==> src/rtl/mips_pkg.sv <==
// Shared definitions for the mips core: default bus widths and the
// read-return owner encoding used by the data-memory arbiter.
package mips_pkg;

    localparam int MIPS_ADDR_W = 10;
    localparam int MIPS_DATA_W = 32;

    // Which requester the memory read data presented this cycle belongs to.
    typedef enum logic [1:0] {
        OWN_NONE = 2'd0,
        OWN_CPU  = 2'd1,
        OWN_LDR  = 2'd2
    } owner_t;

endpackage

==> src/rtl/dmem_arbiter_starve_counter.sv <==
// Loader starvation counter: counts contested cycles the loader has lost,
// saturates at LIMIT, and raises force_ldr once the limit is reached.
module starve_counter #(
    parameter int LIMIT = 4,
    parameter int CNT_W = 4
)(
    input  logic clk,
    input  logic reset,
    input  logic i_inc,
    input  logic i_clr,
    output logic o_force_ldr
);

    localparam logic [CNT_W-1:0] LIMIT_C = CNT_W'(LIMIT);

    logic [CNT_W-1:0] r_cnt;

    // Count lost cycles; clear wins over increment, hold at the limit
    always_ff @(posedge clk or posedge reset) begin
        if (reset) begin
            r_cnt <= '0;
        end else if (i_clr) begin
            r_cnt <= '0;
        end else if (i_inc && (r_cnt != LIMIT_C)) begin
            r_cnt <= r_cnt + 1'b1;
        end
    end

    assign o_force_ldr = (r_cnt == LIMIT_C);

endmodule

==> src/rtl/dmem_arbiter.sv <==
// Data-memory arbiter between the MEM stage (cpu) and the loader (ldr).
// Fixed CPU priority with a starvation guarantee for the loader; read
// returns are steered by a one-cycle owner tag registered at grant time.
module dmem_arbiter
    import mips_pkg::*;
#(
    parameter int ADDR_W   = MIPS_ADDR_W,
    parameter int DATA_W   = MIPS_DATA_W,
    parameter int MAX_WAIT = 4
)(
    input  logic              clk,
    input  logic              reset,
    // MEM stage port
    input  logic              cpu_req,
    input  logic              cpu_we,
    input  logic [ADDR_W-1:0] cpu_addr,
    input  logic [DATA_W-1:0] cpu_wdata,
    output logic              cpu_gnt,
    output logic              cpu_stall,
    output logic              cpu_rvalid,
    output logic [DATA_W-1:0] cpu_rdata,
    // Loader port
    input  logic              ldr_req,
    input  logic              ldr_we,
    input  logic [ADDR_W-1:0] ldr_addr,
    input  logic [DATA_W-1:0] ldr_wdata,
    output logic              ldr_gnt,
    output logic              ldr_rvalid,
    output logic [DATA_W-1:0] ldr_rdata,
    // Memory side
    output logic              mem_en,
    output logic              mem_we,
    output logic [ADDR_W-1:0] mem_addr,
    output logic [DATA_W-1:0] mem_wdata,
    input  logic [DATA_W-1:0] mem_rdata
);

    logic   w_force_ldr;
    logic   w_cpu_gnt;
    logic   w_ldr_gnt;
    logic   w_ldr_inc;
    logic   w_ldr_clr;
    owner_t w_owner_p0;
    owner_t r_owner_p1;

    // Grant selection: CPU first, unless a waiting loader has hit its limit
    always_comb begin
        w_cpu_gnt = 1'b0;
        w_ldr_gnt = 1'b0;
        if (cpu_req && ldr_req) begin
            if (w_force_ldr) begin
                w_ldr_gnt = 1'b1;
            end else begin
                w_cpu_gnt = 1'b1;
            end
        end else begin
            w_cpu_gnt = cpu_req;
            w_ldr_gnt = ldr_req;
        end
    end

    assign cpu_gnt   = w_cpu_gnt;
    assign ldr_gnt   = w_ldr_gnt;
    assign cpu_stall = cpu_req & ~w_cpu_gnt;

    // Memory command mux: the loader's fields only when it holds the grant
    always_comb begin
        mem_en    = w_cpu_gnt | w_ldr_gnt;
        mem_we    = cpu_we;
        mem_addr  = cpu_addr;
        mem_wdata = cpu_wdata;
        if (w_ldr_gnt) begin
            mem_we    = ldr_we;
            mem_addr  = ldr_addr;
            mem_wdata = ldr_wdata;
        end
    end

    // Tag the read issued this cycle with its requester; writes get no tag
    always_comb begin
        w_owner_p0 = OWN_NONE;
        if (w_cpu_gnt && !cpu_we) begin
            w_owner_p0 = OWN_CPU;
        end else if (w_ldr_gnt && !ldr_we) begin
            w_owner_p0 = OWN_LDR;
        end
    end

    // ---- stage boundary: grant -> read return ----
    // Owner tag register; reset drops any return still in flight
    always_ff @(posedge clk or posedge reset) begin
        if (reset) begin
            r_owner_p1 <= OWN_NONE;
        end else begin
            r_owner_p1 <= w_owner_p0;
        end
    end

    // The memory data bus is shared, so the non-owner sees zeros
    assign cpu_rvalid = (r_owner_p1 == OWN_CPU);
    assign ldr_rvalid = (r_owner_p1 == OWN_LDR);
    assign cpu_rdata  = cpu_rvalid ? mem_rdata : '0;
    assign ldr_rdata  = ldr_rvalid ? mem_rdata : '0;

    // A loader that is requesting but not granted is losing a contested cycle
    assign w_ldr_inc = ldr_req & ~w_ldr_gnt;
    assign w_ldr_clr = ~ldr_req | w_ldr_gnt;

    starve_counter #(
        .LIMIT (MAX_WAIT),
        .CNT_W (4)
    ) u_starve (
        .clk         (clk),
        .reset       (reset),
        .i_inc       (w_ldr_inc),
        .i_clr       (w_ldr_clr),
        .o_force_ldr (w_force_ldr)
    );

endmodule

==> config.mk <==
export PLATFORM = ihp-sg13g2
export DESIGN_NAME = dmem_arbiter
export DESIGN_NICKNAME = d
export VERILOG_FILES = /design/src/rtl/mips_pkg.sv /design/src/rtl/dmem_arbiter_starve_counter.sv /design/src/rtl/dmem_arbiter.sv
export SDC_FILE = /design/constraint.sdc
export NUM_CORES = 1
export LEC_CHECK = 0
export BUFFER_PORTS_ARGS = -buffer_cell sg13g2_buf_2
export CAP_MARGIN = 40
export CORE_MARGIN = 22
export CORE_UTILIZATION = 33
export DETAILED_ROUTE_END_ITERATION = 12
export GPL_TIMING_DRIVEN = 0
export PLACE_DENSITY = 0.92
export RECOVER_POWER = 100
export SLEW_MARGIN = 10
export SYNTH_ARGS = -nofsm -noshare
export SYNTH_HDL_FRONTEND = slang
export SYNTH_SLANG_ARGS = --single-unit
==> constraint.sdc <==
create_clock -name clk -period 1.8 [get_ports clk]
set_input_delay 0.36 -clock clk [delete_from_list [all_inputs] [get_ports clk]]
set_output_delay 0.36 -clock clk [all_outputs]
set_load 0.01 [all_outputs]
; ---- Word-level counts from Yosys, hierarchy flattened
; Index checks and enable logic that the tools add are counted.
; W data, S select, Z words.
[classes]
n_eq_ne = 4
n_bitwise = 7
muxes = 13
n_reduce_logical = 7
n_addsub = 1
[ops]
columns = cell, n
row1 = $mux W32, 3
row2 = $mux W10, 1
row3 = $mux W4, 2
row4 = $mux W1, 5
row5 = $add A4 B1 Y4 const B, 1
row6 = $eq A4 B3 Y1 const B, 1
row7 = $logic_and A1 B1 Y1, 4
row8 = $mux W2, 2
row9 = $ne A4 B3 Y1 const B, 1
row10 = $not A1 Y1, 3
row11 = $and A1 B1 Y1, 2
row12 = $eq A2 B1 Y1 const B, 1
row13 = $eq A2 B2 Y1 const B, 1
row14 = $logic_not A1 Y1, 2
row15 = $or A1 B1 Y1, 2
row16 = $reduce_bool A2 Y1, 1
[totals]
wordCells = 34
reg_bits = 6

; ---- Longest topological paths before layout
; Gate-level depths: netlist of the first run.
[logic_depth]
ltp_word = 8
mapped_depth = 6

; ---- By module
; A second synthesis of the first run with hierarchy kept.
[hier_totals]
hier_cells = 156
hier_area_um2 = 2208.1
[by_module_without_submodules]
columns = mod, n_inst, area_per_inst_um2, seq_area_each_um2, cells_each
row1 = dmem_arbiter, 1, 1859.8, 98.0, 136
row2 = starve_counter, 1, 348.4, 196.0, 20

; ---- Worst setup path after synthesis of the first run
; Ideal clock, no wire load.
[synth_timing]
path_type = input port to output port
startpoint = in cpu_req
endpoint = out mem_addr[0]
stages = 5
required_ns = 1.440
arrival_time_ns = 0.904
n_path_buf = 2
setup_slack_ns = 0.536
cell_sequence = inv_1 > o21ai_1 > buf_8 > buf_16 > mux2_1
[synth_via]
elab_chain_len = 3
[synth_lines]
columns = item, line_no
row1 = "start, declared", dmem_arbiter.sv:14  ; input logic cpu_req,
row2 = $logic_and A1 B1 Y1, dmem_arbiter.sv:50  ; if (cpu_req && ldr_req) begin
row3 = $mux W1, dmem_arbiter.sv:50
row4 = $mux W10, dmem_arbiter.sv:72  ; if (w_ldr_gnt) begin
row5 = "end, declared", dmem_arbiter.sv:33  ; output logic [ADDR_W-1:0] mem_addr,
; No other way between the ends.

; ---- Worst setup path after layout of the first run
[layout_timing]
startpoint = reg u_starve.r_cnt[1]
endpoint = out mem_wdata[26]
[layout_via]
elab_chain_len = 4
[layout_lines]
columns = item, line_no
row1 = "start, declared", dmem_arbiter_starve_counter.sv:16  ; logic [CNT_W-1:0] r_cnt;
row2 = "start signal, assigned", dmem_arbiter_starve_counter.sv:25  ; r_cnt <= r_cnt + 1'b1;
row3 = $eq A4 B3 Y1, dmem_arbiter_starve_counter.sv:29  ; assign o_force_ldr = (r_cnt == LIMIT_C);
row4 = $mux W1, dmem_arbiter.sv:51  ; if (w_force_ldr) begin
row5 = $mux W1, dmem_arbiter.sv:50
row6 = $mux W32, dmem_arbiter.sv:72
row7 = "end, declared", dmem_arbiter.sv:34  ; output logic [DATA_W-1:0] mem_wdata,
; No other way between the ends.

==> results of run 1 <==
## cells by family after synthesis
logic type             after synthesis  share of synthesized area
buffers and inverters               17                     0.1323
XOR/XNOR                             2                    0.01348
AND/OR/NAND/NOR                     80                     0.3387
AO/OA/AOI/OAI                        3                    0.01264
multiplexers                        43                     0.3665
flip-flops                           6                     0.1365
## layout make-up
type / instances / area [um^2]
flip-flops and latches: 6 / 293.9
repair buffers: 245 / 2058
multi-input cells: 128 / 1575
plain buffers: 13 / 263.1
fillers: 386 / 2146
clock buffers: 3 / 43.55
inverters: 4 / 21.77
## power breakdown
group / switching (mW) / total [mW] / internal, mW
logic: 0.144 / 0.342 / 0.199
registers: 0.00222 / 0.187 / 0.185
clock network: 0.0281 / 0.0887 / 0.0605
total: 0.174 / 0.618 / 0.444
## worst max-delay path, stage by stage, from the launching register on
cell      delay, ps
dfrbpq_1        210
or2_2           160
nor3_2          100
o21ai_1         120
buf_8           100
buf_8           100
buf_16           80
buf_4           100
mux2_1          140
buf_1           110
## metal layers
metal   vias up  routed length (um)  GRT usage
Metal5        -                   0          0
Metal4        0                  54          0
Metal3       16                7687     0.2200
Metal1      992                   -          -
Metal2      774                4730     0.1879
## through the flow
| stage | TNS, ps | hold WS (ps) | area [um^2] | utilization | total power [mW] |
|---|---|---|---|---|---|
| floorplan | 0 | 296.3 | 2154 | - | 0.3420 |
| global placement | 0 | 310.3 | 4277 | 0.6681 | 0.5347 |
| detailed placement | -9149 | 310.2 | 4356 | 0.6806 | 0.5482 |
| CTS | 0 | 321.1 | 4424 | 0.6910 | 0.6400 |
| global route | 0 | 319.9 | 4255 | 0.6647 | 0.6470 |
| finish | 0 | 317.5 | 4255 | 0.6647 | 0.6183 |
## state kept, by name, summed over array words and instances (netlist names)
register	flops
r_owner_p1	2
u_starve.r_cnt	4
## timing repair
| item | CTS | global route |
|---|---|---|
| setup buffers | 0 | 0 |
| gates resized for setup | 7 | 4 |
| pin swaps | 0 | 1 |
| setup endpoints to repair | 42 | 18 |
## how the worst max path moves through the flow
| stage | start | to | slack, ps | depth (start not counted) |
|---|---|---|---|---|
| 2_1_floorplan | cpu_req | mem_addr[0] | 540 | 5 |
| 3_3_place_gp | cpu_req | mem_wdata[11] | 350 | 7 |
| 3_5_place_dp | cpu_req | mem_wdata[30] | -300 | 9 |
| 4_1_cts | u_starve.r_cnt[1]$_DFF_PP0_ | mem_wdata[11] | 40 | 9 |
| 5_1_grt | u_starve.r_cnt[1]$_DFF_PP0_ | mem_wdata[3] | 8 | 9 |
| 6_report | u_starve.r_cnt[1]$_DFF_PP0_ | mem_wdata[26] | 70 | 9 |
## cells in the final DEF (no fill, tap or decap), types with 2 or more instances in the layout
cell type and n:
a21oi_1 2, inv_1 4, xnor2_1 2, mux2_1 38
mux2_2 5, buf_1 119, dfrbpq_1 6, and2_1 64
buf_4 7, buf_8 2, buf_2 129, nor2_1 5
buf_16 4, nor2b_1 4
==> impl_metrics.env, run 1 <==
export IMPL_worstPathMaxFanout=8
export IMPL_dp_slack_ps=-301.1
export IMPL_finalHoldViolations=0
export IMPL_avgSynthCellArea_um2=14.26
export IMPL_ys_types=20
export IMPL_core_area_mm2=0.006401
export IMPL_overflow=0
export IMPL_worst_hold_path_num_cells=2
export IMPL_finalSetupViolations=0
export IMPL_synth_most_common_cell="and2_1"
export IMPL_wirelength_um=12470
export IMPL_grt_pass1_wl_um=16720
export IMPL_grt_usage=0.1036
export IMPL_critical_path_class="flop to primary output"
export IMPL_rsz0062_at_grt="false"
export IMPL_slew_limit_headroom=0.9380
export IMPL_ir_worst_vdd_uv=2303
export IMPL_nNetsFinal=523
export IMPL_ys_warn_count=1
export IMPL_layout_setup_ws_ps=67.79
export IMPL_rows=21
export IMPL_tightestPinTransition_ps=155.5
export IMPL_clock_sinks=6
export IMPL_synth_nets=273
export IMPL_first_global_vias=1887
export IMPL_drc=0
export IMPL_critical_path_startpoint_type="flop"
export IMPL_ys_ff_latch=6
export IMPL_drive_gt1_frac=0.3734
export IMPL_clock_root_buffer="buf_4"
export IMPL_outcome="finished, final reports clean"
export IMPL_wl_per_cell_um=31.26
export IMPL_clk_path_buf_depth=2
export IMPL_gp_congestion=0.7041
export IMPL_htreeDepth=1
export IMPL_drt_iter0_markers=58
export IMPL_synth_area_leader_cell="mux2_1"
export IMPL_hp_class="flop to flop"
export IMPL_p_leak_nw=163.5
export IMPL_clk_latency_ps=160
export IMPL_cp_arrival_ps=1370
export IMPL_taps=0
export IMPL_diodes=0
export IMPL_finalCritPeriodShare=0.9623
export IMPL_synth_flop_cell="dfrbpq_1"
export IMPL_hold_path_end="u_starve.r_cnt[3]$_DFF_PP0_"
export IMPL_cp_data_required_time_ps=1440
export IMPL_ctsHoldBuffers=0
export IMPL_dieArea_mm2=0.01557
export IMPL_r2r_end="r_owner_p1[1]$_DFF_PP0_"
export IMPL_cts_tree="built"
export IMPL_rr_worst_depth=7
export IMPL_fp_dieH_um=124.8
export IMPL_die_x_um=124.8
export IMPL_ys_seq_area_frac=0.1365
export IMPL_reg2reg_slack_ps=780
export IMPL_hp_start="u_starve.r_cnt[3]$_DFF_PP0_"
export IMPL_final_cells=399
export IMPL_powerDensity_mw_per_mm2=145.3
export IMPL_synth_top_area_frac=0.3201
export IMPL_via_per_inst=4.466
export IMPL_syn_area_mm2=0.002154
export IMPL_drv_fanout=0
export IMPL_slew_violations=0
export IMPL_portBuffers=234
export IMPL_grt_max_degree=9
export IMPL_hpwl_um=11700
export IMPL_start_util=0.3365
export IMPL_syn_to_final_growth_pct=97.56
export IMPL_synthCells=151
export IMPL_clk_pin_slew_ps=30
export IMPL_placed_cells=396
export IMPL_antenna_left=0
export IMPL_antenna_found_initial=0
export IMPL_vias=1782
export IMPL_fmaxAchievable_mhz=577.3
export IMPL_synth_commonest_cells="64 x and2_1, 38 x mux2_1, 8 x buf_1"
export IMPL_io_pins=235
export IMPL_firstDrtPassIters=4
export IMPL_clock_skew_ps=0.6234
export IMPL_r2r_start="u_starve.r_cnt[1]$_DFF_PP0_"
export IMPL_min_period_ps=1732
export IMPL_worstSetupEndpointType="primary output"
export IMPL_cts_made_buffers=3
export IMPL_drv_cap=0
export IMPL_synthTopCellsByArea="mux2_1 32%, and2_1 27%, dfrbpq_1 14%, buf_16 8.4%, mux2_2 4.6%"
(Power assumes the default switching activity.)
==> run 2: changes to the inputs <==
- MAX_ROUTING_LAYER: default -> Metal4
==> run 2 against run 1 <==
  * Clock power is essentially flat
  * Hold slack about the same
  * Critical path depth did not move
  * Clock skew about the same
  * Largest cell class unchanged
  * Critical path type unchanged
  * Largest power group unchanged
==> impl_metrics.env, run 2 (synthesis results as in run 1) <==
export IMPL_outcome="finished, final reports clean"
export IMPL_min_period_ps=1725
export IMPL_critical_path_startpoint_type="flop"
export IMPL_routed_wl_metal4_um=102
export IMPL_portBuffers=234
export IMPL_grt_usage=0.1443
export IMPL_biggestRegsByFlops="u_starve.r_cnt x4, r_owner_p1 x2"
export IMPL_rows=21
export IMPL_worst_hold_path_num_cells=2
export IMPL_start_util=0.3365
export IMPL_clk_path_buf_depth=2
export IMPL_critical_path_cell_chain="or2_2, nor3_2, o21ai_1, buf_8, buf_8, buf_16, buf_4, mux2_1, buf_1"
export IMPL_hold_ws_ps=317.4
export IMPL_io_pins=235
export IMPL_clk_latency_ps=160
export IMPL_vias=1787
export IMPL_busiest_layer="Metal3"
export IMPL_wirelength_um=12450
export IMPL_drv_cap=0
export IMPL_worst_path_stages=9
export IMPL_dp_slack_ps=-301.1
export IMPL_reg2reg_slack_ps=790
export IMPL_final_cells=399
export IMPL_p_leak_nw=163.7
export IMPL_clock_root_buffer="buf_4"
export IMPL_layout_setup_ws_ps=74.50
export IMPL_finalCritPeriodShare=0.9586
export IMPL_slew_violations=0
export IMPL_ir_worst_vdd_uv=2296
export IMPL_cts_tree="built"
export IMPL_crit_top_cell="buf_8"
export IMPL_critPathMaxStageDelay_ps=210
export IMPL_dr_wl_metal3_um=7681
export IMPL_first_global_vias=1911
export IMPL_nNetsFinal=523
export IMPL_clk_pin_slew_ps=30
export IMPL_placed_cells=396
export IMPL_drc=0
export IMPL_die_x_um=124.8
export IMPL_r2r_start="u_starve.r_cnt[1]$_DFF_PP0_"
export IMPL_drv_fanout=0
export IMPL_cts_made_buffers=3
export IMPL_firstDrtPassIters=4
export IMPL_taps=0
export IMPL_dieArea_mm2=0.01557
export IMPL_worstPathMaxFanout=8
export IMPL_rsz0062_at_grt="false"
export IMPL_finalSetupViolations=0
export IMPL_finalHoldViolations=0
export IMPL_metal4_usage=0
export IMPL_diodes=0
export IMPL_crit_path_top_delay_cell="dfrbpq_1"
export IMPL_cp_endpoint="mem_addr[0]"
export IMPL_antenna_found_initial=0
export IMPL_fmaxAchievable_mhz=579.5
export IMPL_grt_use_metal2=0.1879
export IMPL_grt_metal3_usage=0.2200
export IMPL_path_buf_inv=5
export IMPL_cp_data_required_time_ps=1440
export IMPL_htreeDepth=1
export IMPL_drive_gt1_frac=0.3659
export IMPL_cp_arrival_ps=1370
export IMPL_hp_class="flop to flop"
export IMPL_core_area_mm2=0.006401
export IMPL_cp_startpoint="u_starve.r_cnt[1]$_DFF_PP0_"
export IMPL_fill_cells=384
export IMPL_r2r_end="r_owner_p1[1]$_DFF_PP0_"
export IMPL_drt_iter0_markers=61
export IMPL_cts_setup_buffers=0
export IMPL_setup_tns_ps=0
export IMPL_slew_limit_headroom=0.9381
export IMPL_largest_reg_flops=4
export IMPL_overflow=0
export IMPL_wl_per_cell_um=31.20
export IMPL_worstSetupEndpointType="primary output"
export IMPL_max_flop_register="u_starve.r_cnt"
export IMPL_gp_congestion=0.8938
export IMPL_multiInputGateArea_mm2=0.001575
export IMPL_final_cell_mix="126 x buf_2, 122 x buf_1, 64 x and2_1"
export IMPL_final_common_cell="buf_2"
export IMPL_rr_worst_depth=7
export IMPL_seqCellArea_um2=293.9
export IMPL_clock_skew_ps=0.4841
export IMPL_hpwl_um=11700
export IMPL_tightestPinTransition_ps=155.3
export IMPL_syn_to_final_growth_pct=97.30
export IMPL_grt_max_degree=9
export IMPL_critical_path_class="flop to primary output"
export IMPL_grt_pass1_wl_um=16680
export IMPL_fp_dieH_um=124.8
export IMPL_via_per_inst=4.479
export IMPL_clock_sinks=6
export IMPL_path_delay_family="buffers and inverters"
export IMPL_powerDensity_mw_per_mm2=145.2
export IMPL_antenna_left=0
export IMPL_drt_metal2_wl_um=4667
run 2: through the flow:
step,instance area (um^2),utilization,power [mW]
2_1_floorplan,2154,-,0.3420
3_3_place_gp,4277,0.6681,0.5347
3_5_place_dp,4356,0.6806,0.5482
4_1_cts,4424,0.6910,0.6400
5_1_grt,4249,0.6638,0.6462
6_report,4249,0.6638,0.6169
run 2: tightest hold or removal path, delay by kind of cell, from the launching register on:
family / cells / cell delay [ps]
simple gates: 1 / 30
xor+xnor: 1 / 80
flops: 1 / 180
run 2: final cells by class:
cell class / count / share of cell area
buffer: 13 / 0.06191
clock buffer: 3 / 0.01025
multi-input combinational: 128 / 0.3706
inverter: 4 / 0.005124
sequential: 6 / 0.06917
timing repair buffer: 245 / 0.4829
run 2: worst min-delay path by stage:
stage                                     start                           to  slack, ps
detailed placement  u_starve.r_cnt[3]$_DFF_PP0_  u_starve.r_cnt[3]$_DFF_PP0_        310
CTS                                      ldr_we      r_owner_p1[1]$_DFF_PP0_        320
global route                             ldr_we      r_owner_p1[1]$_DFF_PP0_        320
finish              u_starve.r_cnt[3]$_DFF_PP0_  u_starve.r_cnt[3]$_DFF_PP0_        320
global placement    u_starve.r_cnt[3]$_DFF_PP0_  u_starve.r_cnt[3]$_DFF_PP0_        310
floorplan           u_starve.r_cnt[3]$_DFF_PP0_  u_starve.r_cnt[3]$_DFF_PP0_        300
run 2: power breakdown:
| group | internal (mW) | switching (mW) |
|---|---|---|
| Combinational | 0.198 | 0.143 |
| Clock | 0.0605 | 0.0280 |
| Sequential | 0.185 | 0.00224 |
| Total | 0.443 | 0.173 |
run 2: metal layers:
| metal | part of all wire | up-vias |
|---|---|---|
| Metal2 | 0.37 | 771 |
| Metal1 | - | 992 |
| Metal3 | 0.62 | 24 |
| Metal4 | 0.0082 | 0 |
| Metal5 | 0 | - |
run 2: repair_timing:
| action | CTS | global route |
|---|---|---|
| resized for setup | 7 | 4 |
| hold endpoints to repair | 0 | 0 |
| setup endpoints to repair | 42 | 18 |
| hold buffers | 0 | 0 |
| cloned | 0 | 0 |
==> run 3: changes to the inputs <==
- CORE_MARGIN: 22 -> 24
- GPL_TIMING_DRIVEN: 0 -> default
- SLEW_MARGIN: 10 -> 20
==> run 3 against run 2 <==
  * Flip-flop and latch count is the same
  * Die area grew 6.5%
  * Sequential power is essentially flat
  * Via count shrank 1.0%
  * Final cell count shrank 1.0%
  * Routed wire length grew 2.1%
  * Highest routed layer unchanged
  * Hold slack gained 5.1 ps
  * Critical path depth shrank 2
==> impl_metrics.env, run 3 (synthesis results as in run 1) <==
export IMPL_clk_latency_ps=160
export IMPL_core_area_mm2=0.006096
export IMPL_worstPathMaxFanout=8
export IMPL_hold_ws_ps=322.5
export IMPL_clk_path_buf_depth=2
export IMPL_largest_reg_flops=4
export IMPL_grt_usage=0.1391
export IMPL_final_cells=395
export IMPL_cp_arrival_ps=1330
export IMPL_portBuffers=234
export IMPL_drc=0
export IMPL_slew_violations=0
export IMPL_dp_slack_ps=186.4
export IMPL_vias=1769
export IMPL_p_leak_nw=153.1
export IMPL_nNetsFinal=519
export IMPL_rows=20
export IMPL_setup_tns_ps=0
export IMPL_htreeDepth=1
export IMPL_finalHoldViolations=0
export IMPL_critical_path_startpoint_type="flop"
export IMPL_final_core_util=0.6649
export IMPL_postPlaceCellArea_mm2=0.004213
export IMPL_taps=0
export IMPL_via_per_inst=4.478
export IMPL_fmaxAchievable_mhz=590.7
export IMPL_biggestRegsByFlops="u_starve.r_cnt x4, r_owner_p1 x2"
export IMPL_dr_wl_metal3_um=7604
export IMPL_power_mw=0.5971
export IMPL_syn_to_final_growth_pct=88.21
export IMPL_wl_per_cell_um=32.18
export IMPL_drv_cap=0
export IMPL_start_util=0.3533
export IMPL_finalSetupViolations=0
export IMPL_reg2reg_slack_ps=910
export IMPL_ir_worst_vdd_uv=1103
export IMPL_antenna_left=0
export IMPL_overflow=0
export IMPL_cts_resized=0
export IMPL_clk_pin_slew_ps=30
export IMPL_wirelength_um=12710
export IMPL_clock_sinks=6
export IMPL_tightestPinTransition_ps=268.2
export IMPL_rsz0062_at_grt="false"
export IMPL_routed_wl_metal4_um=115
export IMPL_drive_gt1_frac=0.3494
export IMPL_outcome="finished, final reports clean"
export IMPL_grt_pass1_wl_um=17030
export IMPL_max_flop_register="u_starve.r_cnt"
export IMPL_drv_fanout=0
export IMPL_hp_class="input port to flop"
export IMPL_dieArea_mm2=0.01659
export IMPL_fp_dieH_um=128.8
export IMPL_clock_skew_ps=1.204
export IMPL_grt_max_degree=9
export IMPL_slew_limit_headroom=0.8930
export IMPL_die_x_um=128.8
export IMPL_antenna_found_initial=0
export IMPL_min_period_ps=1693
export IMPL_layout_setup_ws_ps=107.2
export IMPL_final_cell_mix="126 x buf_1, 125 x buf_2, 64 x and2_1"
export IMPL_firstDrtPassIters=4
export IMPL_cts_made_buffers=3
export IMPL_diodes=0
export IMPL_finalCritPeriodShare=0.9405
export IMPL_critical_path_class="flop to primary output"
export IMPL_cts_tree="built"
export IMPL_hpwl_um=12040
export IMPL_drt_iter0_markers=62
export IMPL_stdcell_area_mm2=0.004053
export IMPL_first_global_vias=1948
export IMPL_final_common_cell="buf_1"
export IMPL_cp_data_required_time_ps=1440
export IMPL_worstSetupEndpointType="primary output"
export IMPL_drt_metal2_wl_um=4990
export IMPL_placed_cells=392
export IMPL_ctsHoldBuffers=0
export IMPL_cts_setup_buffers=0
export IMPL_powerDensity_mw_per_mm2=147.3
export IMPL_io_pins=235
export IMPL_clock_root_buffer="buf_4"
export IMPL_gp_congestion=0.8351
[run 3: cell count changes in the layout (fill, tap and decap cells not counted)]
cell | previous run | this run
buf_1 | 122 | 126
buf_16 | 4 | 0
buf_4 | 7 | 3
buf_2 | 126 | 125
buf_8 | 2 | 3
[run 3: final cells by class]
cell class,count,area (um^2)
fill,371,2043
sequential,6,293.9
clock buffer,3,43.55
timing repair buffer,254,2119
multi-input combinational,128,1575
inverter,4,21.77
[run 3: worst paths after layout]
check | from | endpoint | depth (start not counted)
max | u_starve.r_cnt[1]$_DFF_PP0_ | mem_wdata[19] | 7
min | cpu_we | r_owner_p1[0]$_DFF_PP0_ | 2
max reg2reg | u_starve.r_cnt[1]$_DFF_PP0_ | r_owner_p1[1]$_DFF_PP0_ | 5
min reg2reg | u_starve.r_cnt[0]$_DFF_PP0_ | u_starve.r_cnt[0]$_DFF_PP0_ | 1
max in group asynchronous | reset | u_starve.r_cnt[2]$_DFF_PP0_ | 2
min in group asynchronous | reset | u_starve.r_cnt[3]$_DFF_PP0_ | 2
[run 3: routing by layer]
metal | GRT usage | part of all wire | vias to the layer above
Metal1 | - | - | 983
Metal2 | 0.1942 | 0.39 | 756
Metal3 | 0.2033 | 0.60 | 30
Metal4 | 0.0005705 | 0.0090 | 0
Metal5 | - | 0 | -
[run 3: worst max-delay path: stages, from the launching register on]
cell      delay, ps
dfrbpq_1        210
or2_2           120
nor3_2           40
o21ai_1         150
buf_8           130
buf_1           210
mux2_1          210
buf_1           100
[run 3: report_power, final]
part / total [mW] / switching [mW] / internal (mW)
registers: 0.187 / 0.00212 / 0.185
logic: 0.321 / 0.142 / 0.179
clock network: 0.0891 / 0.0285 / 0.0606
